--- config.mk ---
export PLATFORM = ihp-sg13g2
export DESIGN_NAME = pipe_hazard_ctrl_flat
export DESIGN_NICKNAME = d
export VERILOG_FILES = /design/src/rtl/pipe_hazard_ctrl_if.sv /design/src/rtl/pipe_hazard_ctrl.sv /design/src/flat_wrapper.sv
export SDC_FILE = /design/constraint.sdc
export NUM_CORES = 1
export LEC_CHECK = 0
export BUFFER_PORTS_ARGS = -buffer_cell sg13g2_buf_2
export CORE_AREA = 30 30 93 96
export DETAILED_ROUTE_END_ITERATION = 8
export DIE_AREA = 0 0 123 126
export PLACE_DENSITY = 0.57
export SYNTH_ARGS = -nofsm -noshare
export SYNTH_HDL_FRONTEND = slang
export SYNTH_SLANG_ARGS = --single-unit
--- constraint.sdc ---
create_clock -name clk -period 2.75 [get_ports clk]
set_input_delay 0.1375 -clock clk [delete_from_list [all_inputs] [get_ports clk]]
set_output_delay 0.1375 -clock clk [all_outputs]
set_load 0.01 [all_outputs]
--- src/rtl/pipe_hazard_ctrl_if.sv ---
// Hazard-control bundle between the LEGv8 datapath and pipe_hazard_ctrl.
//   master : datapath side. It drives the hazard sources (ID operands, EX load
//            info, branch resolution, MEM handshake) and receives the
//            per-register enable/flush/bubble controls.
//   slave  : controller side, with the directions reversed.
interface pipe_hazard_ctrl_if;
  // hazard sources
  logic [4:0] id_Rn;
  logic [4:0] id_Rm;
  logic       id_uses_Rn;
  logic       id_uses_Rm;
  logic       ex_MemRead;
  logic [4:0] ex_Rd;
  logic       br_taken;
  logic       mem_req;
  logic       mem_ready;
  // pipeline register controls
  logic       pc_en;
  logic       ifid_en;
  logic       ifid_flush;
  logic       idex_en;
  logic       idex_bubble;
  logic       exmem_en;
  logic       memwr_en;
  logic       memwr_bubble;
  logic       stall;
  logic       timeout_err;

  modport master (
    output id_Rn, id_Rm, id_uses_Rn, id_uses_Rm, ex_MemRead, ex_Rd,
           br_taken, mem_req, mem_ready,
    input  pc_en, ifid_en, ifid_flush, idex_en, idex_bubble, exmem_en,
           memwr_en, memwr_bubble, stall, timeout_err
  );

  modport slave (
    input  id_Rn, id_Rm, id_uses_Rn, id_uses_Rm, ex_MemRead, ex_Rd,
           br_taken, mem_req, mem_ready,
    output pc_en, ifid_en, ifid_flush, idex_en, idex_bubble, exmem_en,
           memwr_en, memwr_bubble, stall, timeout_err
  );
endinterface

--- src/rtl/pipe_hazard_ctrl.sv ---
// pipe_hazard_ctrl: stall/flush sequencer for the 5-stage LEGv8 pipeline.
// It handles three cases:
//   - load-use hazards: a one-cycle front stall with a bubble into ID/EX
//   - taken branches resolved in ID: a one-cycle IF/ID flush
//   - variable-latency data-memory accesses: a pipeline freeze that ends in a
//     sticky error if MEM_TIMEOUT wait cycles pass without mem_ready
// Ports:
//   clk, reset : clock and synchronous active-high reset
//   hz         : pipe_hazard_ctrl_if.slave. Carries the hazard sources in and
//                the PC/IF-ID/ID-EX/EX-MEM/MEM-WR controls, stall and
//                timeout_err out.
//   stall_cnt, flush_cnt : saturating performance counters. These ports exist
//                only when the PIPE_PERF_EN macro is defined.
// Outputs are combinational from state and inputs. State changes only on
// posedge clk.
module pipe_hazard_ctrl #(
  parameter int unsigned MEM_TIMEOUT = 16,
  parameter logic [4:0]  ZERO_REG    = 5'd31
) (
  input  logic clk,
  input  logic reset,
  pipe_hazard_ctrl_if.slave hz
`ifdef PIPE_PERF_EN
  ,
  output logic [31:0] stall_cnt,
  output logic [31:0] flush_cnt
`endif
);

  localparam logic [7:0] TO = 8'(MEM_TIMEOUT);

  typedef enum logic [1:0] {RUN, MEM_WAIT, ERR} state_t;

  state_t     state, state_n;
  logic [7:0] wcnt, wcnt_n;
  logic       terr, terr_n;
  logic       lu;

  logic pc_en, ifid_en, ifid_flush, idex_en, idex_bubble;
  logic exmem_en, memwr_en, memwr_bubble, stall;

  // XZR never creates a dependency, even when a load names it as its target.
  always_comb begin
    lu = hz.ex_MemRead && (hz.ex_Rd != ZERO_REG) &&
         ((hz.id_uses_Rn && (hz.id_Rn == hz.ex_Rd)) ||
          (hz.id_uses_Rm && (hz.id_Rm == hz.ex_Rd)));
  end

  always_comb begin
    state_n      = state;
    wcnt_n       = wcnt;
    terr_n       = terr;
    // normal RUN behaviour, including the load-use stall and the branch flush
    pc_en        = ~lu;
    ifid_en      = ~lu;
    ifid_flush   = hz.br_taken & ~lu;
    idex_en      = 1'b1;
    idex_bubble  = lu;
    exmem_en     = 1'b1;
    memwr_en     = 1'b1;
    memwr_bubble = 1'b0;
    stall        = lu;

    case (state)
      RUN: begin
        if (hz.mem_req && !hz.mem_ready) begin
          // A memory wait takes priority over lu and the branch. Both are
          // re-evaluated on the release cycle, because ID is frozen until then.
          pc_en        = 1'b0;
          ifid_en      = 1'b0;
          ifid_flush   = 1'b0;
          idex_en      = 1'b0;
          idex_bubble  = 1'b0;
          exmem_en     = 1'b0;
          memwr_bubble = 1'b1;
          stall        = 1'b1;
          state_n      = MEM_WAIT;
          wcnt_n       = 8'd1;
        end
      end
      MEM_WAIT: begin
        if (hz.mem_ready) begin
          // release cycle: the outputs are the RUN outputs computed above
          state_n = RUN;
          wcnt_n  = 8'd0;
        end else begin
          pc_en        = 1'b0;
          ifid_en      = 1'b0;
          ifid_flush   = 1'b0;
          idex_en      = 1'b0;
          idex_bubble  = 1'b0;
          exmem_en     = 1'b0;
          memwr_bubble = 1'b1;
          stall        = 1'b1;
          if (wcnt < TO) begin
            wcnt_n = wcnt + 8'd1;
          end else begin
            state_n = ERR;
            terr_n  = 1'b1;
          end
        end
      end
      ERR: begin
        pc_en        = 1'b0;
        ifid_en      = 1'b0;
        ifid_flush   = 1'b0;
        idex_en      = 1'b0;
        idex_bubble  = 1'b0;
        exmem_en     = 1'b0;
        memwr_en     = 1'b0;
        memwr_bubble = 1'b1;
        stall        = 1'b1;
      end
      default: begin
        state_n = RUN;
        wcnt_n  = 8'd0;
      end
    endcase

    // While reset is high every register loads NOP/bubble and nothing advances.
    if (reset) begin
      pc_en        = 1'b0;
      ifid_en      = 1'b0;
      ifid_flush   = 1'b1;
      idex_en      = 1'b0;
      idex_bubble  = 1'b1;
      exmem_en     = 1'b0;
      memwr_en     = 1'b0;
      memwr_bubble = 1'b1;
      stall        = 1'b1;
    end
  end

  always_ff @(posedge clk) begin
    if (reset) begin
      state <= RUN;
      wcnt  <= 8'd0;
      terr  <= 1'b0;
    end else begin
      state <= state_n;
      wcnt  <= wcnt_n;
      terr  <= terr_n;
    end
  end

  assign hz.pc_en        = pc_en;
  assign hz.ifid_en      = ifid_en;
  assign hz.ifid_flush   = ifid_flush;
  assign hz.idex_en      = idex_en;
  assign hz.idex_bubble  = idex_bubble;
  assign hz.exmem_en     = exmem_en;
  assign hz.memwr_en     = memwr_en;
  assign hz.memwr_bubble = memwr_bubble;
  assign hz.stall        = stall;
  assign hz.timeout_err  = terr;

`ifdef PIPE_PERF_EN
  // Saturating event counters. The reset branch wins, so the forced
  // stall/flush values shown during reset are never counted.
  always_ff @(posedge clk) begin
    if (reset) begin
      stall_cnt <= 32'd0;
      flush_cnt <= 32'd0;
    end else begin
      if (stall && (stall_cnt != 32'hFFFF_FFFF)) stall_cnt <= stall_cnt + 32'd1;
      if (ifid_flush && (flush_cnt != 32'hFFFF_FFFF)) flush_cnt <= flush_cnt + 32'd1;
    end
  end
`endif

endmodule

--- src/flat_wrapper.sv ---
// flat-port wrapper written by rule: the top's interface ports become plain ports
module pipe_hazard_ctrl_flat 
#(
  parameter int unsigned MEM_TIMEOUT = 16,
  parameter logic [4:0]  ZERO_REG    = 5'd31
)
  (clk, reset, hz_id_Rn, hz_id_Rm, hz_id_uses_Rn, hz_id_uses_Rm, hz_ex_MemRead, hz_ex_Rd, hz_br_taken, hz_mem_req, hz_mem_ready, hz_pc_en, hz_ifid_en, hz_ifid_flush, hz_idex_en, hz_idex_bubble, hz_exmem_en, hz_memwr_en, hz_memwr_bubble, hz_stall, hz_timeout_err);
  pipe_hazard_ctrl_if hz_i ();
  input  logic clk;
  input  logic reset;
  input wire logic [$bits(hz_i.id_Rn)-1:0] hz_id_Rn;
  input wire logic [$bits(hz_i.id_Rm)-1:0] hz_id_Rm;
  input wire logic [$bits(hz_i.id_uses_Rn)-1:0] hz_id_uses_Rn;
  input wire logic [$bits(hz_i.id_uses_Rm)-1:0] hz_id_uses_Rm;
  input wire logic [$bits(hz_i.ex_MemRead)-1:0] hz_ex_MemRead;
  input wire logic [$bits(hz_i.ex_Rd)-1:0] hz_ex_Rd;
  input wire logic [$bits(hz_i.br_taken)-1:0] hz_br_taken;
  input wire logic [$bits(hz_i.mem_req)-1:0] hz_mem_req;
  input wire logic [$bits(hz_i.mem_ready)-1:0] hz_mem_ready;
  output wire logic [$bits(hz_i.pc_en)-1:0] hz_pc_en;
  output wire logic [$bits(hz_i.ifid_en)-1:0] hz_ifid_en;
  output wire logic [$bits(hz_i.ifid_flush)-1:0] hz_ifid_flush;
  output wire logic [$bits(hz_i.idex_en)-1:0] hz_idex_en;
  output wire logic [$bits(hz_i.idex_bubble)-1:0] hz_idex_bubble;
  output wire logic [$bits(hz_i.exmem_en)-1:0] hz_exmem_en;
  output wire logic [$bits(hz_i.memwr_en)-1:0] hz_memwr_en;
  output wire logic [$bits(hz_i.memwr_bubble)-1:0] hz_memwr_bubble;
  output wire logic [$bits(hz_i.stall)-1:0] hz_stall;
  output wire logic [$bits(hz_i.timeout_err)-1:0] hz_timeout_err;
  assign hz_i.id_Rn = hz_id_Rn;
  assign hz_i.id_Rm = hz_id_Rm;
  assign hz_i.id_uses_Rn = hz_id_uses_Rn;
  assign hz_i.id_uses_Rm = hz_id_uses_Rm;
  assign hz_i.ex_MemRead = hz_ex_MemRead;
  assign hz_i.ex_Rd = hz_ex_Rd;
  assign hz_i.br_taken = hz_br_taken;
  assign hz_i.mem_req = hz_mem_req;
  assign hz_i.mem_ready = hz_mem_ready;
  assign hz_pc_en = hz_i.pc_en;
  assign hz_ifid_en = hz_i.ifid_en;
  assign hz_ifid_flush = hz_i.ifid_flush;
  assign hz_idex_en = hz_i.idex_en;
  assign hz_idex_bubble = hz_i.idex_bubble;
  assign hz_exmem_en = hz_i.exmem_en;
  assign hz_memwr_en = hz_i.memwr_en;
  assign hz_memwr_bubble = hz_i.memwr_bubble;
  assign hz_stall = hz_i.stall;
  assign hz_timeout_err = hz_i.timeout_err;
  pipe_hazard_ctrl #(.MEM_TIMEOUT(MEM_TIMEOUT), .ZERO_REG(ZERO_REG)) u_core (.clk(clk), .reset(reset), .hz(hz_i));
endmodule
--- ihp-sg13g2_excerpts/config.mk ---
# Some lines of ihp-sg13g2/config.mk
# The design's config.mk overrides what is set with ?=.
export DONT_USE_CELLS += \
sg13g2_lgcp_1 \
sg13g2_sighold \
sg13g2_slgcp_1 \
sg13g2_dfrbp_2
export CORE_MARGIN ?= 17.5
export PLACE_DENSITY ?= 0.65
export MIN_ROUTING_LAYER    ?= Metal2
export MAX_ROUTING_LAYER    ?= Metal5
--- ihp-sg13g2_excerpts/tech.lef ---
# Some lines of ihp-sg13g2/lef/sg13g2_tech.lef
LAYER Metal1
  TYPE ROUTING ;
  DIRECTION HORIZONTAL ;
  PITCH 0.42 ;
  WIDTH 0.16 ;
END Metal1
LAYER Metal2
  TYPE ROUTING ;
  DIRECTION VERTICAL ;
  PITCH 0.48 ;
  WIDTH 0.20 ;
END Metal2
LAYER Metal3
  TYPE ROUTING ;
  DIRECTION HORIZONTAL ;
  PITCH 0.42 ;
  WIDTH 0.20 ;
END Metal3
LAYER Metal4
  TYPE ROUTING ;
  DIRECTION VERTICAL ;
  PITCH 0.48 ;
  WIDTH 0.20 ;
END Metal4
LAYER Metal5
  TYPE ROUTING ;
  DIRECTION HORIZONTAL ;
  PITCH 0.42 ;
  WIDTH 0.20 ;
END Metal5
# Some lines of ihp-sg13g2/lef/sg13g2_stdcell.lef
SITE CoreSite
  CLASS CORE ;
  SIZE 0.48 BY 3.78 ;
END CoreSite
--- ihp-sg13g2_excerpts/setRC.tcl ---
# Some lines of ihp-sg13g2/setRC.tcl
# kohm/um and pF/um, for estimates until the routed wires are extracted.
set_layer_rc -layer Metal2 -resistance 2.53519E-03 -capacitance 1.69121E-04
set_layer_rc -layer Metal3 -resistance 1.54329E-03 -capacitance 1.82832E-04
set_layer_rc -layer Metal4 -resistance 6.31424E-04 -capacitance 1.66454E-04
set_layer_rc -layer Metal5 -resistance 6.84051E-04 -capacitance 8.57431E-05
set_wire_rc -signal -resistance 2.07259E-03 -capacitance 1.73072E-04
set_wire_rc -clock -resistance 2.48603E-03 -capacitance 1.44812E-04
--- ihp-sg13g2_excerpts/cells.lib ---
/* Excerpt of the cell library that the flow read, with its values unchanged. Cells: for some kinds
   of gate, the type with the most total area after synthesis of the first run. Some cells of the
   worst setup path after synthesis of the first run are included. Delay tables are given for some
   arcs of that path, cut to the rows and columns near its slews and loads. Further tables are
   examples, with their first few index points only. Everything else is left out. */
/* ihp-sg13g2/lib/sg13g2_stdcell_typ_1p20V_25C.lib */
library (sg13g2_stdcell_typ_1p20V_25C) {
  delay_model : table_lookup;
  capacitive_load_unit (1,pf);
  leakage_power_unit : "1pW";
  time_unit : "1ns";
  voltage_unit : "1V";
  input_threshold_pct_fall : 50;
  input_threshold_pct_rise : 50;
  nom_temperature : 25;
  nom_voltage : 1.2;
  output_threshold_pct_fall : 50;
  output_threshold_pct_rise : 50;
  slew_lower_threshold_pct_fall : 20;
  slew_lower_threshold_pct_rise : 20;
  slew_upper_threshold_pct_fall : 80;
  slew_upper_threshold_pct_rise : 80;
  operating_conditions (sg13g2_stdcell_typ_1p20V_25C) {
    process : 1;
    temperature : 25;
    voltage : 1.2;
  }
  lu_table_template (TIMING_DELAY_7x7ds1) {
    variable_1 : input_net_transition;
    variable_2 : total_output_net_capacitance;
  }
  power_lut_template (passive_POWER_7x1ds1) {
    variable_1 : input_transition_time;
  }
  cell (sg13g2_a21oi_1) {
    area : 9.072;
    pin (Y) {
      direction : "output";
      function : "!((A1*A2)+B1)";
      max_capacitance : 0.3;
      timing () {
        related_pin : "A1";
        timing_sense : negative_unate;
        timing_type : combinational;
        cell_rise (TIMING_DELAY_7x7ds1) {
          index_1 ("0.0186, 0.0966, 0.174");
          index_2 ("0.001, 0.0234");
          values ( \
            "0.0469102, 0.178703", \
            "0.0726478, 0.211162", \
            "0.0867366, 0.238452" \
          );
        }
      }
    }
    pin (A1) {
      direction : "input";
      capacitance : 0.00301392;
      rise_capacitance : 0.00298592;
      fall_capacitance : 0.00304192;
    }
    pin (A2) {
      direction : "input";
      capacitance : 0.00304949;
      rise_capacitance : 0.00309582;
      fall_capacitance : 0.00300316;
    }
    pin (B1) {
      direction : "input";
      capacitance : 0.00287829;
      rise_capacitance : 0.0029488;
      fall_capacitance : 0.00280779;
    }
  }
  cell (sg13g2_buf_1) {
    area : 7.2576;
    pin (X) {
      direction : "output";
      function : "A";
      max_capacitance : 0.3;
      timing () {
        related_pin : "A";
        timing_sense : positive_unate;
        timing_type : combinational;
        cell_rise (TIMING_DELAY_7x7ds1) {
          index_1 ("0.0186, 0.0966, 0.174");
          index_2 ("0.001, 0.0234");
          values ( \
            "0.0497009, 0.115315", \
            "0.0829743, 0.149228", \
            "0.103788, 0.170779" \
          );
        }
      }
    }
    pin (A) {
      direction : "input";
      capacitance : 0.00226339;
      rise_capacitance : 0.00229273;
      fall_capacitance : 0.00223405;
    }
  }
  cell (sg13g2_buf_8) {
    area : 23.5872;
    pin (X) {
      direction : "output";
      function : "A";
      max_capacitance : 2.4;
      timing () {
        related_pin : "A";
        timing_sense : positive_unate;
        timing_type : combinational;
        cell_fall (TIMING_DELAY_7x7ds1) {
          index_1 ("0.0186, 0.0966");
          index_2 ("0.001, 0.1872");
          values ( \
            "0.0630408, 0.128584", \
            "0.100198, 0.166951" \
          );
        }
      }
    }
    pin (A) {
      direction : "input";
      capacitance : 0.00856578;
      rise_capacitance : 0.00870885;
      fall_capacitance : 0.00842272;
    }
  }
  cell (sg13g2_dfrbpq_1) {
    area : 48.9888;
    cell_leakage_power : 510.516;
    pin (Q) {
      direction : "output";
      function : "IQ";
      max_capacitance : 0.3;
      timing () {
        related_pin : "CLK";
        timing_sense : non_unate;
        timing_type : rising_edge;
        cell_fall (TIMING_DELAY_7x7ds1) {
          index_1 ("0.0186, 0.0966, 0.174");
          index_2 ("0.001, 0.0234");
          values ( \
            "0.154285, 0.209118", \
            "0.191894, 0.246853", \
            "0.217177, 0.272107" \
          );
        }
      }
    }
    pin (CLK) {
      direction : "input";
      capacitance : 0.00276968;
      rise_capacitance : 0.00296935;
      fall_capacitance : 0.00253673;
      internal_power () {
        rise_power (passive_POWER_7x1ds1) {
          index_1 ("0.0186, 0.0966");
          values ( \
            "0.0110468, 0.0106605" \
          );
        }
      }
    }
    pin (D) {
      direction : "input";
      capacitance : 0.00141962;
      rise_capacitance : 0.00140953;
      fall_capacitance : 0.00142972;
    }
    pin (RESET_B) {
      direction : "input";
      capacitance : 0.00508666;
      rise_capacitance : 0.00509659;
      fall_capacitance : 0.00507838;
    }
    ff (IQ,IQN) {
      clear : "RESET_B'";
      clocked_on : "CLK";
      next_state : "D";
    }
  }
  cell (sg13g2_nand2_1) {
    area : 7.2576;
    pin (Y) {
      direction : "output";
      function : "!(A*B)";
      max_capacitance : 0.3;
      timing () {
        related_pin : "B";
        timing_sense : negative_unate;
        timing_type : combinational;
        cell_fall (TIMING_DELAY_7x7ds1) {
          index_1 ("0.0966, 0.174, 0.3294");
          index_2 ("0.001, 0.0234");
          values ( \
            "0.0596944, 0.16506", \
            "0.0739712, 0.196359", \
            "0.0923331, 0.247586" \
          );
        }
      }
    }
    pin (A) {
      direction : "input";
      capacitance : 0.00288593;
      rise_capacitance : 0.00292764;
      fall_capacitance : 0.00284422;
    }
    pin (B) {
      direction : "input";
      capacitance : 0.00297812;
      rise_capacitance : 0.00309603;
      fall_capacitance : 0.0028602;
    }
  }
  cell (sg13g2_nor2_1) {
    area : 7.2576;
    cell_leakage_power : 82.9235;
    pin (Y) {
      direction : "output";
      function : "!(A+B)";
      max_capacitance : 0.3;
      timing () {
        related_pin : "A";
        timing_sense : negative_unate;
        timing_type : combinational;
        cell_rise (TIMING_DELAY_7x7ds1) {
          index_1 ("0.0966, 0.174, 0.3294");
          index_2 ("0.001, 0.0234");
          values ( \
            "0.0656106, 0.20404", \
            "0.078468, 0.231196", \
            "0.0942048, 0.278964" \
          );
        }
      }
    }
    pin (A) {
      direction : "input";
      capacitance : 0.00304068;
      rise_capacitance : 0.00301218;
      fall_capacitance : 0.00306918;
    }
    pin (B) {
      direction : "input";
      capacitance : 0.00291906;
      rise_capacitance : 0.00299277;
      fall_capacitance : 0.00284534;
    }
  }
  cell (sg13g2_or2_1) {
    area : 9.072;
    pin (X) {
      direction : "output";
      function : "(A+B)";
      max_capacitance : 0.3;
      timing () {
        related_pin : "A";
        timing_sense : positive_unate;
        timing_type : combinational;
        cell_fall (TIMING_DELAY_7x7ds1) {
          index_1 ("0.0186, 0.0966, 0.174");
          index_2 ("0.001, 0.0234");
          values ( \
            "0.0927283, 0.157376", \
            "0.122088, 0.187558", \
            "0.142595, 0.209748" \
          );
        }
      }
    }
    pin (A) {
      direction : "input";
      capacitance : 0.00246875;
      rise_capacitance : 0.0024593;
      fall_capacitance : 0.00247819;
    }
    pin (B) {
      direction : "input";
      capacitance : 0.00229712;
      rise_capacitance : 0.00234896;
      fall_capacitance : 0.00224527;
    }
  }
  cell (sg13g2_xor2_1) {
    area : 14.5152;
    cell_leakage_power : 184.817;
    pin (X) {
      direction : "output";
      function : "(A^B)";
      max_capacitance : 0.3;
    }
    pin (A) {
      direction : "input";
      capacitance : 0.00574527;
      rise_capacitance : 0.00581365;
      fall_capacitance : 0.00567688;
    }
    pin (B) {
      direction : "input";
      capacitance : 0.00513561;
      rise_capacitance : 0.00521677;
      fall_capacitance : 0.00505445;
    }
  }
}
# Yosys cells after proc, flatten, opt, wreduce, memory -nomap -nowiden
# Cells that the tools add are included.
# word_totals
register_bits,11
in_bits,23
out_inout_bits,10
word_cells,63
# op_classes
addsub,1
magnitude_cmp,1
eq_ne,8
n_mux,34
bitwise_logic,5
n_reduce_logical,11
# op_table
op,n
two-way mux 8 bit,3
one-hot mux 8 bit (3 select lines),1
two-way mux 1 bit,20
one-hot mux 1 bit (3 select lines),6
equality test 5 bit,2
AND reduction 3 bit,3
adder 8 x 1 -> 8 bit (second input constant),1
< comparator 8 x 5 -> 1 bit (second input constant),1
two-way mux 2 bit,3
one-hot mux 2 bit (3 select lines),1
logical AND 1 bit,5
inequality test 5 bit (second input constant),1
NOT 1 bit,4
inequality test 3 x 2 -> 1 bit (second input constant),1
inequality test 3 bit (second input constant),1
equality test 2 x 1 -> 1 bit (second input constant),1
equality test 2 bit (second input constant),1
zero test 2 bit,1
inequality test 2 x 1 -> 1 bit (second input constant),1
bitwise AND 1 bit,1
zero test 1 bit,1
logical OR 1 bit,1

# Depth between registers and ports, before layout
# Gate-level depths: netlist of the first run.
# depth
ltp_word,9
depth_mapped,6
mapped_depth_nobuf,5

# Least setup slack after synthesis of the first run
# OpenSTA, ideal clock, no wires.
# synth_path
path_type,register -> output
start,reg u_core.state[0]
end,out hz_pc_en
t_arrival_ns,0.830
t_required_ns,2.612
slack_ns,1.783
path_stages_with_launch,7
path_buffers,2
path_cell_list,dfrbpq_1 > buf_8 > or2_1 > a21oi_1 > nand2_1 > nor2_1 > buf_1
# synth_between
elab_chain_cells,3
word_cells_on_any_way,5
cone_classes,eq/ne (2); mux (2); reduce/logical (1)
# synth_lines
element,line,rtl
start: declaration,pipe_hazard_ctrl.sv:34,"state_t state, state_n;"
start signal: assignment,pipe_hazard_ctrl.sv:140,state <= state_n;
"equality test 2 bit, or another cell as far along",-,
one-hot mux 1 bit (3 select lines) *,-,
two-way mux 1 bit *,-,
end: declaration,flat_wrapper.sv:20,output wire logic [$bits(hz_i.pc_en)-1:0] hz_pc_en;
# Mark *: on every way between the ends. The rest lies on a longest branch, timed or not.

# Worst setup path in the final report of the first run
# layout_path
start,reg u_core.state[0]
end,out hz_stall
# layout_between
elab_chain_cells,3
word_cells_on_any_way,5
cone_classes,eq/ne (2); mux (2); reduce/logical (1)
# layout_lines
element,line,rtl
"equality test 2 bit, or another cell as far along",pipe_hazard_ctrl.sv:64,case (state)
one-hot mux 1 bit (3 select lines) *,pipe_hazard_ctrl.sv:64,
two-way mux 1 bit *,pipe_hazard_ctrl.sv:121,if (reset) begin
end: declaration,flat_wrapper.sv:28,output wire logic [$bits(hz_i.stall)-1:0] hz_stall;
# Marks and branches as above.

# Use of the excerpt's cells after synthesis of the first run
# synth_cells_by_type
cell,n,total_area_um2
dfrbpq_1,11,538.9
nor2_1,16,116.1
xor2_1,8,116.1
a21oi_1,4,36.3
nand2_1,5,36.3
buf_8,1,23.6
buf_1,2,14.5
or2_1,1,9.1
other types (16),40,415.5
total,88,1306.3

# Cell delays on the worst setup path before layout of the first run
# OpenSTA, ideal clock, no wires.
# synth_launch
path_type,register -> output
launch_clk_at_ns,0.0000
# synth_arcs
cell,pins,edges,input_slew_ns,fanout,load_cap_pF,cell_delay_ns
dfrbpq_1,CLK to Q,rise to fall,0.0000,1,0.0084,0.1635
buf_8,A to X,fall to fall,0.0358,9,0.0287,0.0810
or2_1,A to X,fall to fall,0.0268,1,0.0030,0.1017
a21oi_1,A1 to Y,fall to rise,0.0281,3,0.0089,0.0968
nand2_1,B to Y,rise to fall,0.1026,3,0.0159,0.1317
nor2_1,A to Y,fall to rise,0.1058,2,0.0123,0.1378
buf_1,A to X,rise to rise,0.1241,1,0.0100,0.1171
# synth_capture
t_arrival_ns,0.8296
t_required_ns,2.6125
slack_ns,1.7829

==> flow_metrics.env, run 1 <==
export IMPL_outcome="finished, final reports clean"
export IMPL_synth_distinct_cells=24
export IMPL_gr_usage_all_layers_pct=2.67
export IMPL_grt_max_degree=9
export IMPL_maxCapViolations=0
export IMPL_clockBufferDepth=2
export IMPL_combPwrFrac_pct=14.8
export IMPL_drive_above_1_share_pct=31.1
export IMPL_finalHoldViolCount=0
export IMPL_fillCellCount=257
export IMPL_final_area_um2=1670
export IMPL_slew_headroom_pct=85.7
export IMPL_power_density_nw_per_um2=192
export IMPL_mappedNetlistArea_um2=1310
export IMPL_ff2ff_setup_slack_ps=1710
export IMPL_n_antenna_cell=0
export IMPL_synthCells=88
export IMPL_arrival_ps=1120
export IMPL_tns_ps=0
export IMPL_cts_root_buf="buf_2"
export IMPL_power_switching_w=0.0000580
export IMPL_synth_seq_cells=11
export IMPL_p_leak_nw=153
export IMPL_drt_iter0_markers=36
export IMPL_crit_start="u_core.state[0]"
export IMPL_switching_share_pct=18.0
export IMPL_crit_type="reg2out"
export IMPL_ff2ff_path_depth=5
export IMPL_synthFlopType="dfrbpq_1"
export IMPL_dp_hpwl_mm=2.64
export IMPL_setup_viol=0
export IMPL_path_clk_slew_ps=60
export IMPL_drc=0
export IMPL_first_global_vias=662
export IMPL_start_util_pct=32.6
export IMPL_critPathCaptureType="primary output"
export IMPL_postRouteAntennaNets=0
export IMPL_h_tree_depth=1
export IMPL_holdCritPathClass="in2reg"
export IMPL_p_seq_share_pct=68.1
export IMPL_critPathCapture="hz_stall"
export IMPL_rows=17
export IMPL_grt_overflow_total=0
export IMPL_grt_pass1_wl_mm=4.41
export IMPL_cts_buffers=3
export IMPL_cp_data_required_time_ps=2610
export IMPL_worst_r2r_startpoint="u_core.wcnt[6]"
export IMPL_p_clk_share_pct=17.0
export IMPL_routed_wl_mm=2.97
export IMPL_skew_ps=0.618
export IMPL_routabilityCongestion=0.513
export IMPL_yosysSeqAreaShare_pct=41.3
export IMPL_avgRoutedWirePerCell_um=22.5
export IMPL_clk_latency_ps=160
export IMPL_drtPass1Iterations=4
export IMPL_fin_nets=156
export IMPL_crit_path_start_kind="flip-flop"
export IMPL_holdBufCountCts=0
export IMPL_coreArea_um2=4010
export IMPL_n_tap_cell=0
export IMPL_synth_warnings=1
export IMPL_reg2reg_to="u_core.wcnt[5]"
export IMPL_ir_worst_vdd_uv=577
export IMPL_drv_fanout=0
export IMPL_cts_resized_gates=0
export IMPL_vias=621
export IMPL_placed_area_um2=1640
export IMPL_cts_setup_buffers=0
export IMPL_period_needed_ps=1260
export IMPL_rsz0062_at_grt="false"
export IMPL_syn2layout_area_growth_pct=27.9
export IMPL_slew_violations=0
export IMPL_port_buffers=32
export IMPL_worst_slew_pin_slew_ps=360
export IMPL_viasPerCell=4.70
export IMPL_pin_count=33
export IMPL_fmax_mhz=793
export IMPL_die_area_um2=15500
export IMPL_antenna_found_initial=0
export IMPL_die_width_um=123
export IMPL_power_w=0.000322
export IMPL_intPower_w=0.000263
export IMPL_min_period_over_period_pct=45.9
export IMPL_cts_tree="done"
export IMPL_die_h_um=126
export IMPL_clock_sinks=11
export IMPL_path_max_fanout=5
export IMPL_syn_avg_cell_area_um2=14.8
-- layout by cell type, fill, tap and decap left out --
master	n
tiehi	11
buf_2	35
dfrbpq_1	11
nand3_1	4
nor3_1	4
buf_1	1
nor2b_1	2
xor2_1	8
a21o_1	1
nor2_1	16
nand2_1	5
nor4_1	2
a22oi_1	1
or2_2	1
a21oi_2	2
o21ai_1	4
a21oi_1	4
inv_1	9
nand4_1	1
nor3_2	1
xnor2_1	5
or2_1	1
nor4_2	2
nand2b_1	1
-- cell families after synthesis --
family	after synthesis	synth area share [%]
simple gates	40	27.9
other cells	1	0.556
xor+xnor	13	14.4
buf+inv	11	6.25
compound gates	12	9.58
flops	11	41.3
-- worst min-delay path by stage --
stage | from | end | slack, ps | depth (start not counted)
after floorplan | reset | u_core.hz.timeout_err | 190 | 1
after global placement | u_core.wcnt[7] | u_core.wcnt[7] | 270 | 2
after detailed placement | u_core.wcnt[7] | u_core.wcnt[7] | 270 | 2
after CTS | reset | u_core.hz.timeout_err | 160 | 2
after global routing | reset | u_core.state[1] | 160 | 2
final | reset | u_core.hz.timeout_err | 150 | 2
-- routing by layer --
layer	share of wire [%]	global-route usage [%]	vias up	wire, µm
Metal1	-	-	372	-
Metal2	66	7.74	243	1970
Metal3	33	3.49	6	980
Metal4	0.84	0	0	25
Metal5	0	0	-	0
-- final cells by class --
cell class / instances / area (µm²) / share of cell area, %
clock buffer: 3 / 27.2 / 1.63
timing repair buffer: 33 / 298 / 17.8
sequential: 11 / 539 / 32.2
multi-input combinational: 65 / 679 / 40.6
inverter: 8 / 43.5 / 2.61
clock inverter: 1 / 5.44 / 0.326
tie: 11 / 79.8 / 4.78
-- per-stage QoR --
stage          setup WS (ps)  cells  hold slack [ps]  util, %
3_5_place_dp            1670    128              274     40.9
4_1_cts                 1490    132              157     41.7
3_3_place_gp            1680    128              274     40.9
5_1_grt                 1310    132              156     41.7
6_report                1490    132              150     41.7
2_1_floorplan           1780     98              193        -
-- power by group through the flow --
stage	combinational [W]	sequential, W	clock (W)
finish	0.0000477	0.000219	0.0000548
global route	0.0000532	0.000218	0.0000653
CTS	0.0000481	0.000219	0.0000576
detailed placement	0.0000481	0.000223	0
global placement	0.0000474	0.000223	0
floorplan	0.0000258	0.000222	0
-- synth_stat cells (2+ instances only) --
library cell | count | area share [%]
o21ai_1 | 4 | 2.8
nor2b_1 | 2 | 1.4
nand3_1 | 4 | 2.8
dfrbpq_1 | 11 | 41
a21oi_2 | 2 | 2.2
a21oi_1 | 4 | 2.8
nor2_1 | 16 | 8.9
xor2_1 | 8 | 8.9
inv_1 | 8 | 3.3
nor3_1 | 4 | 2.8
buf_1 | 2 | 1.1
nand2_1 | 5 | 2.8
xnor2_1 | 5 | 5.6
nor4_1 | 2 | 1.7
nor4_2 | 2 | 3.3
-- critical path, cell delays in order (launching register included) --
cell	delay [ps]
dfrbpq_1	230
buf_1	120
or2_1	120
a21oi_1	130
nand2_1	130
inv_1	80
nand2b_1	70
buf_2	90
-- sequential cells by signal (all words and copies together) (netlist names) --
signal and count:
u_core.wcnt 8, u_core.state 2, u_core.hz.timeout_err 1
No activity file was read; power rests on OpenSTA's default activity.
==> run 2, diff against run 1 <==
==> constraint.sdc (replaced) <==
create_clock -name clk -period 1.3 [get_ports clk]
set_input_delay 0.065 -clock clk [delete_from_list [all_inputs] [get_ports clk]]
set_output_delay 0.065 -clock clk [all_outputs]
set_load 0.01 [all_outputs]
==> run 2 against run 1 <==
Effect of this change:
- cell count did not move
- sequential cell count did not move
- critical path depth fell by 1
- sequential share of layout area did not move
- first-iteration DRC count fell by 69%
- sequential power rose by 110%
- total power rose by 110%
- via count rose by 2.6%
- clock power rose by 130%
- non-clock buffer count did not move
- combinational power rose by 110%
- critical path type unchanged
- critical endpoint unchanged
- highest routed layer unchanged
==> flow_metrics.env, run 2 (synthesis gave the netlist of run 1 again) <==
export IMPL_avgRoutedWirePerCell_um=23.1
export IMPL_holdBufCountCts=0
export IMPL_die_width_um=123
export IMPL_rows=17
export IMPL_drt_iter0_markers=11
export IMPL_arrival_ps=1000
export IMPL_clock_sinks=11
export IMPL_place_inst=128
export IMPL_crit_type="reg2out"
export IMPL_grt_overflow_total=0
export IMPL_start_util_pct=32.6
export IMPL_power_density_nw_per_um2=411
export IMPL_fmax_mhz=943
export IMPL_power_w=0.000687
export IMPL_cts_buffers=3
export IMPL_ir_worst_vdd_uv=4400
export IMPL_fin_nets=156
export IMPL_setup_viol=0
export IMPL_min_period_over_period_pct=81.6
export IMPL_coreArea_um2=4010
export IMPL_pin_count=33
export IMPL_clk_latency_ps=170
export IMPL_period_needed_ps=1060
export IMPL_final_common_cell="buf_2"
export IMPL_cts_setup_buffers=0
export IMPL_outcome="finished, final reports clean"
export IMPL_grt_max_degree=9
export IMPL_port_buffers=32
export IMPL_viasPerCell=4.83
export IMPL_skew_ps=6.32
export IMPL_die_area_um2=15500
export IMPL_crit_path_start_kind="flip-flop"
export IMPL_cts_tree="done"
export IMPL_drv_fanout=0
export IMPL_crit_buf_inv=2
export IMPL_vias=637
export IMPL_top_register="u_core.wcnt"
export IMPL_cts_resized_gates=0
export IMPL_first_global_vias=658
export IMPL_slew_violations=0
export IMPL_fillCellCount=270
export IMPL_crit_chain="or2_1, a21oi_1, nand2_1, inv_1, nand2b_1, buf_2"
export IMPL_syn2layout_area_growth_pct=27.9
export IMPL_slowest_stage="dfrbpq_1"
export IMPL_drc=0
export IMPL_final_cell_mix="buf_2 (35), nor2_1 (16), dfrbpq_1 (11), tiehi (11), inv_1 (9)"
export IMPL_die_h_um=126
export IMPL_holdCritPathClass="in2reg"
export IMPL_crit_family="simple AND/OR/NAND/NOR gates"
export IMPL_antenna_found_initial=0
export IMPL_path_max_fanout=6
export IMPL_multiInputGateArea_um2=679
export IMPL_dp_hpwl_mm=2.70
export IMPL_clockBufferDepth=2
export IMPL_largest_reg_flops=8
export IMPL_seq_area_um2=539
export IMPL_n_tap_cell=0
export IMPL_rsz0062_at_grt="false"
export IMPL_drtPass1Iterations=4
export IMPL_worst_slew_pin_slew_ps=335
export IMPL_p_leak_nw=150
export IMPL_routed_wl_mm=3.05
export IMPL_cp_data_required_time_ps=1240
export IMPL_slew_headroom_pct=86.6
export IMPL_grt_pass1_wl_mm=4.53
export IMPL_slowest_delay_ps=230
export IMPL_postRouteAntennaNets=0
export IMPL_drive_above_1_share_pct=31.1
export IMPL_routabilityCongestion=0.514
export IMPL_maxCapViolations=0
export IMPL_finalHoldViolCount=0
export IMPL_h_tree_depth=1
export IMPL_n_antenna_cell=0
export IMPL_gr_usage_all_layers_pct=2.75
export IMPL_tns_ps=0
export IMPL_dp_slack_ps=295
export IMPL_fin_ws_ps=240
export IMPL_path_clk_slew_ps=70
export IMPL_critPathCaptureType="primary output"
export IMPL_instances_no_fill=132
export IMPL_cts_root_buf="buf_2"
## run 2: report_power, final
group	internal, W	total (W)	switching (W)
clock	0.0000486	0.000124	0.0000750
sequential	0.000460	0.000462	0.00000279
combinational	0.0000485	0.000101	0.0000523
total	0.000557	0.000687	0.000130
## run 2: stage by stage
step | utilization (%) | hold WS, ps | instance area [µm²]
2_1_floorplan | - | 121 | 1380
3_3_place_gp | 40.9 | 264 | 1640
3_5_place_dp | 40.9 | 259 | 1640
4_1_cts | 41.7 | 67.9 | 1670
5_1_grt | 41.7 | 66.4 | 1670
6_report | 41.7 | 70.7 | 1670
## run 2: final cells by class
type | instances | share of cell area (%)
clock inverters | 1 | 0.326
multi-input cells | 65 | 40.6
repair buffers | 33 | 17.8
tie cells | 11 | 4.78
flip-flops and latches | 11 | 32.2
clock buffers | 3 | 1.63
inverters | 8 | 2.61
## run 2: layer usage
| metal | track usage, % | wire length, µm | vias up | part of all wire (%) |
|---|---|---|---|---|
| Metal1 | - | - | 372 | - |
| Metal2 | 8.04 | 2030 | 259 | 67 |
| Metal3 | 3.56 | 1010 | 6 | 33 |
| Metal4 | 0 | 13 | 0 | 0.43 |
| Metal5 | 0 | 0 | - | 0 |
## run 2: worst paths after layout
| kind | from | to | slack, ps | depth (start not counted) |
|---|---|---|---|---|
| worst min-delay path | reset | u_core.wcnt[0] | 70 | 2 |
| worst min register to register | u_core.wcnt[6] | u_core.wcnt[6] | 290 | 2 |
| worst max-delay path | u_core.state[0] | hz_stall | 240 | 6 |
| worst max register to register | u_core.wcnt[5] | u_core.wcnt[3] | 280 | 5 |
==> run 3, diff against run 2 <==
--- a/config.mk
+++ b/config.mk
@@ -5,11 +5,12 @@
 export SDC_FILE = /design/constraint.sdc
 export NUM_CORES = 1
 export LEC_CHECK = 0
+export ABC_AREA = 1
 export BUFFER_PORTS_ARGS = -buffer_cell sg13g2_buf_2
 export CORE_AREA = 30 30 93 96
 export DETAILED_ROUTE_END_ITERATION = 8
 export DIE_AREA = 0 0 123 126
-export PLACE_DENSITY = 0.57
+export PLACE_DENSITY = 0.62
 export SYNTH_ARGS = -nofsm -noshare
 export SYNTH_HDL_FRONTEND = slang
 export SYNTH_SLANG_ARGS = --single-unit
==> constraint.sdc (replaced) <==
create_clock -name clk -period 0.9 [get_ports clk]
set_input_delay 0.045 -clock clk [delete_from_list [all_inputs] [get_ports clk]]
set_output_delay 0.045 -clock clk [all_outputs]
set_load 0.01 [all_outputs]
==> run 3 against run 2 <==
Effect of this change:
- the flow now finishes with violations (setup timing)
- worst setup slack lost 370 ps
- cell area increased by 18%
- sequential share of layout area shrank 4.8 points
- clock-buffer cell count stayed put
- synthesized area increased by 6.4%
- register-to-register slack lost 410 ps
- critical path depth rose by 4
- synthesized cell count increased by 28%
- total power is 53% higher
- clock power is 40% higher
- largest cell class unchanged
==> flow_metrics.env, run 3 <==
export IMPL_arrival_ps=1070
export IMPL_holdCritPathClass="in2reg"
export IMPL_synth_area_leaders="dfrbpq_1 (39%), nand2_1 (12%), inv_1 (7.8%)"
export IMPL_n_tap_cell=0
export IMPL_synth_seq_cells=11
export IMPL_min_from="reset"
export IMPL_crit_buf_inv=6
export IMPL_h_tree_depth=1
export IMPL_fin_ws_ps=-134
export IMPL_slew_headroom_pct=93.2
export IMPL_vias=860
export IMPL_clk_latency_ps=170
export IMPL_min_period_over_period_pct=115
export IMPL_final_cell_mix="buf_2 (40), nand2_1 (19), inv_1 (16), buf_1 (15), tiehi (11)"
export IMPL_violations="setup timing"
export IMPL_die_area_um2=15500
export IMPL_cp_data_required_time_ps=940
export IMPL_synth_warnings=1
export IMPL_slew_violations=0
export IMPL_start_util_pct=34.7
export IMPL_synthCells=113
export IMPL_cts_root_buf="buf_2"
export IMPL_routabilityCongestion=0.523
export IMPL_slowest_delay_ps=210
export IMPL_syn2layout_area_growth_pct=42.2
export IMPL_crit_type="reg2reg"
export IMPL_final_common_cell="buf_2"
export IMPL_fmax_mhz=967
export IMPL_fillCellCount=253
export IMPL_yosysSeqAreaShare_pct=38.8
export IMPL_drtPass1Iterations=4
export IMPL_antenna_found_initial=0
export IMPL_maxCapViolations=0
export IMPL_synth_distinct_cells=22
export IMPL_grt_max_degree=8
export IMPL_port_buffers=32
export IMPL_largest_reg_flops=8
export IMPL_worst_slew_pin_slew_ps=171
export IMPL_yosysTopAreaCellShare_pct=38.8
export IMPL_fin_nets=200
export IMPL_seq_area_um2=543
export IMPL_period_needed_ps=1030
export IMPL_die_width_um=123
export IMPL_multiInputGateArea_um2=733
export IMPL_drt_iter0_markers=29
export IMPL_viasPerCell=4.89
export IMPL_final_area_um2=1980
export IMPL_top_register="u_core.wcnt"
export IMPL_cpMostUsedCell="buf_1"
export IMPL_yosysMostFrequentCell="nand2_1"
export IMPL_skew_ps=1.34
export IMPL_clockBufferDepth=2
export IMPL_placed_area_um2=1740
export IMPL_p_leak_nw=134
export IMPL_worst_r2r_startpoint="u_core.state[0]"
export IMPL_postRouteAntennaNets=0
export IMPL_drive_above_1_share_pct=38.6
export IMPL_mappedNetlistArea_um2=1390
export IMPL_first_global_vias=850
export IMPL_path_clk_slew_ps=60
export IMPL_grt_overflow_total=0
export IMPL_crit_start="u_core.state[0]"
export IMPL_n_antenna_cell=0
export IMPL_power_density_nw_per_um2=533
export IMPL_cts_buffers=3
export IMPL_syn_avg_cell_area_um2=12.3
export IMPL_whs_ps=24.9
export IMPL_synthFlopType="dfrbpq_1"
export IMPL_drc=0
export IMPL_cts_tree="done"
export IMPL_rsz0062_at_grt="true"
export IMPL_slowest_stage="dfrbpq_2"
export IMPL_finalHoldViolCount=0
export IMPL_avgRoutedWirePerCell_um=20.9
export IMPL_clock_sinks=11
export IMPL_drv_fanout=0
export IMPL_setup_viol=15
export IMPL_ir_worst_vdd_uv=5200
export IMPL_crit_path_start_kind="flip-flop"
export IMPL_pin_count=33
export IMPL_coreArea_um2=4010
export IMPL_rows=17
export IMPL_grt_pass1_wl_mm=5.50
export IMPL_die_h_um=126
export IMPL_yosysTopAreaCell="dfrbpq_1"
export IMPL_routed_wl_mm=3.68
export IMPL_synth_commonest_cells="nand2_1 (23), inv_1 (20), dfrbpq_1 (11)"
export IMPL_final_util_pct=49.3
export IMPL_path_max_fanout=4
export IMPL_critPathCaptureType="flip-flop"
export IMPL_crit_chain="nor2_2, inv_2, buf_1, buf_1, buf_1, buf_1, buf_1, o21ai_1, nor2b_1, nor3_2"
export IMPL_crit_family="buffers and inverters"
export IMPL_gr_usage_all_layers_pct=3.26
export IMPL_dp_slack_ps=30.0
export IMPL_outcome="complete, but fails checks"
export IMPL_dp_hpwl_mm=2.78
## run 3: cell count changes in the layout (fill, tap and decap cells not counted), moves of 5 or more
cell,previous run,this run
inv_1,9,16
buf_2,35,40
buf_1,1,15
nand2_2,0,7
xor2_1,8,3
nor2_1,16,6
inv_2,0,7
nor2_2,0,5
nand2_1,5,19
## run 3: area by class of cell
type,instances,share of cell area (%)
Clock inverter,1,0.275
Tie cell,11,4.04
Inverter,23,7.25
Timing Repair Buffer,52,22.5
Clock buffer,3,1.38
Sequential cell,11,27.5
Multi-Input combinational cell,75,37.1
## run 3: logic make-up after synthesis
group | count (synthesis) | share of synthesized area (%)
other | 1 | 0.522
flip-flops | 11 | 38.8
AO/OA/AOI/OAI | 11 | 7.96
XOR/XNOR | 7 | 7.31
buffers and inverters | 26 | 11.5
AND/OR/NAND/NOR | 57 | 33.9
## run 3: repair_timing
action,in CTS,in global routing
setup buffers,18,7
gates resized for setup,12,10
pin swaps,4,10
hold buffers,0,0
setup endpoints to repair,7,18
## run 3: final timing paths
path / end / cells after the start / slack (ps)
max: u_core.wcnt[0] / 10 / -130
min: u_core.hz.timeout_err / 2 / 20
max reg2reg: u_core.wcnt[0] / 10 / -130
min reg2reg: u_core.wcnt[6] / 2 / 290
## run 3: stage by stage
stage,total power (W),instances,TNS [ps]
after floorplan,0.000780,123,0
after CTS,0.00105,175,-222
after detailed placement,0.000856,154,0
after global placement,0.000853,154,0
final,0.00105,176,-602
after global routing,0.00110,176,-1790
## run 3: layer usage
metal | up-vias | wire length [µm] | part of all wire, % | GRT usage [%]
Metal3 | 18 | 1390 | 38 | 4.25
Metal1 | 463 | - | - | -
Metal4 | 0 | 112 | 3.0 | 0
Metal5 | - | 0 | 0 | 0
Metal2 | 379 | 2180 | 59 | 9.47
## run 3: report_power, final
| group | internal [W] | total (W) | switching (W) |
|---|---|---|---|
| combinational | 0.000101 | 0.000208 | 0.000107 |
| clock | 0.0000700 | 0.000173 | 0.000103 |
| sequential | 0.000667 | 0.000673 | 0.00000645 |
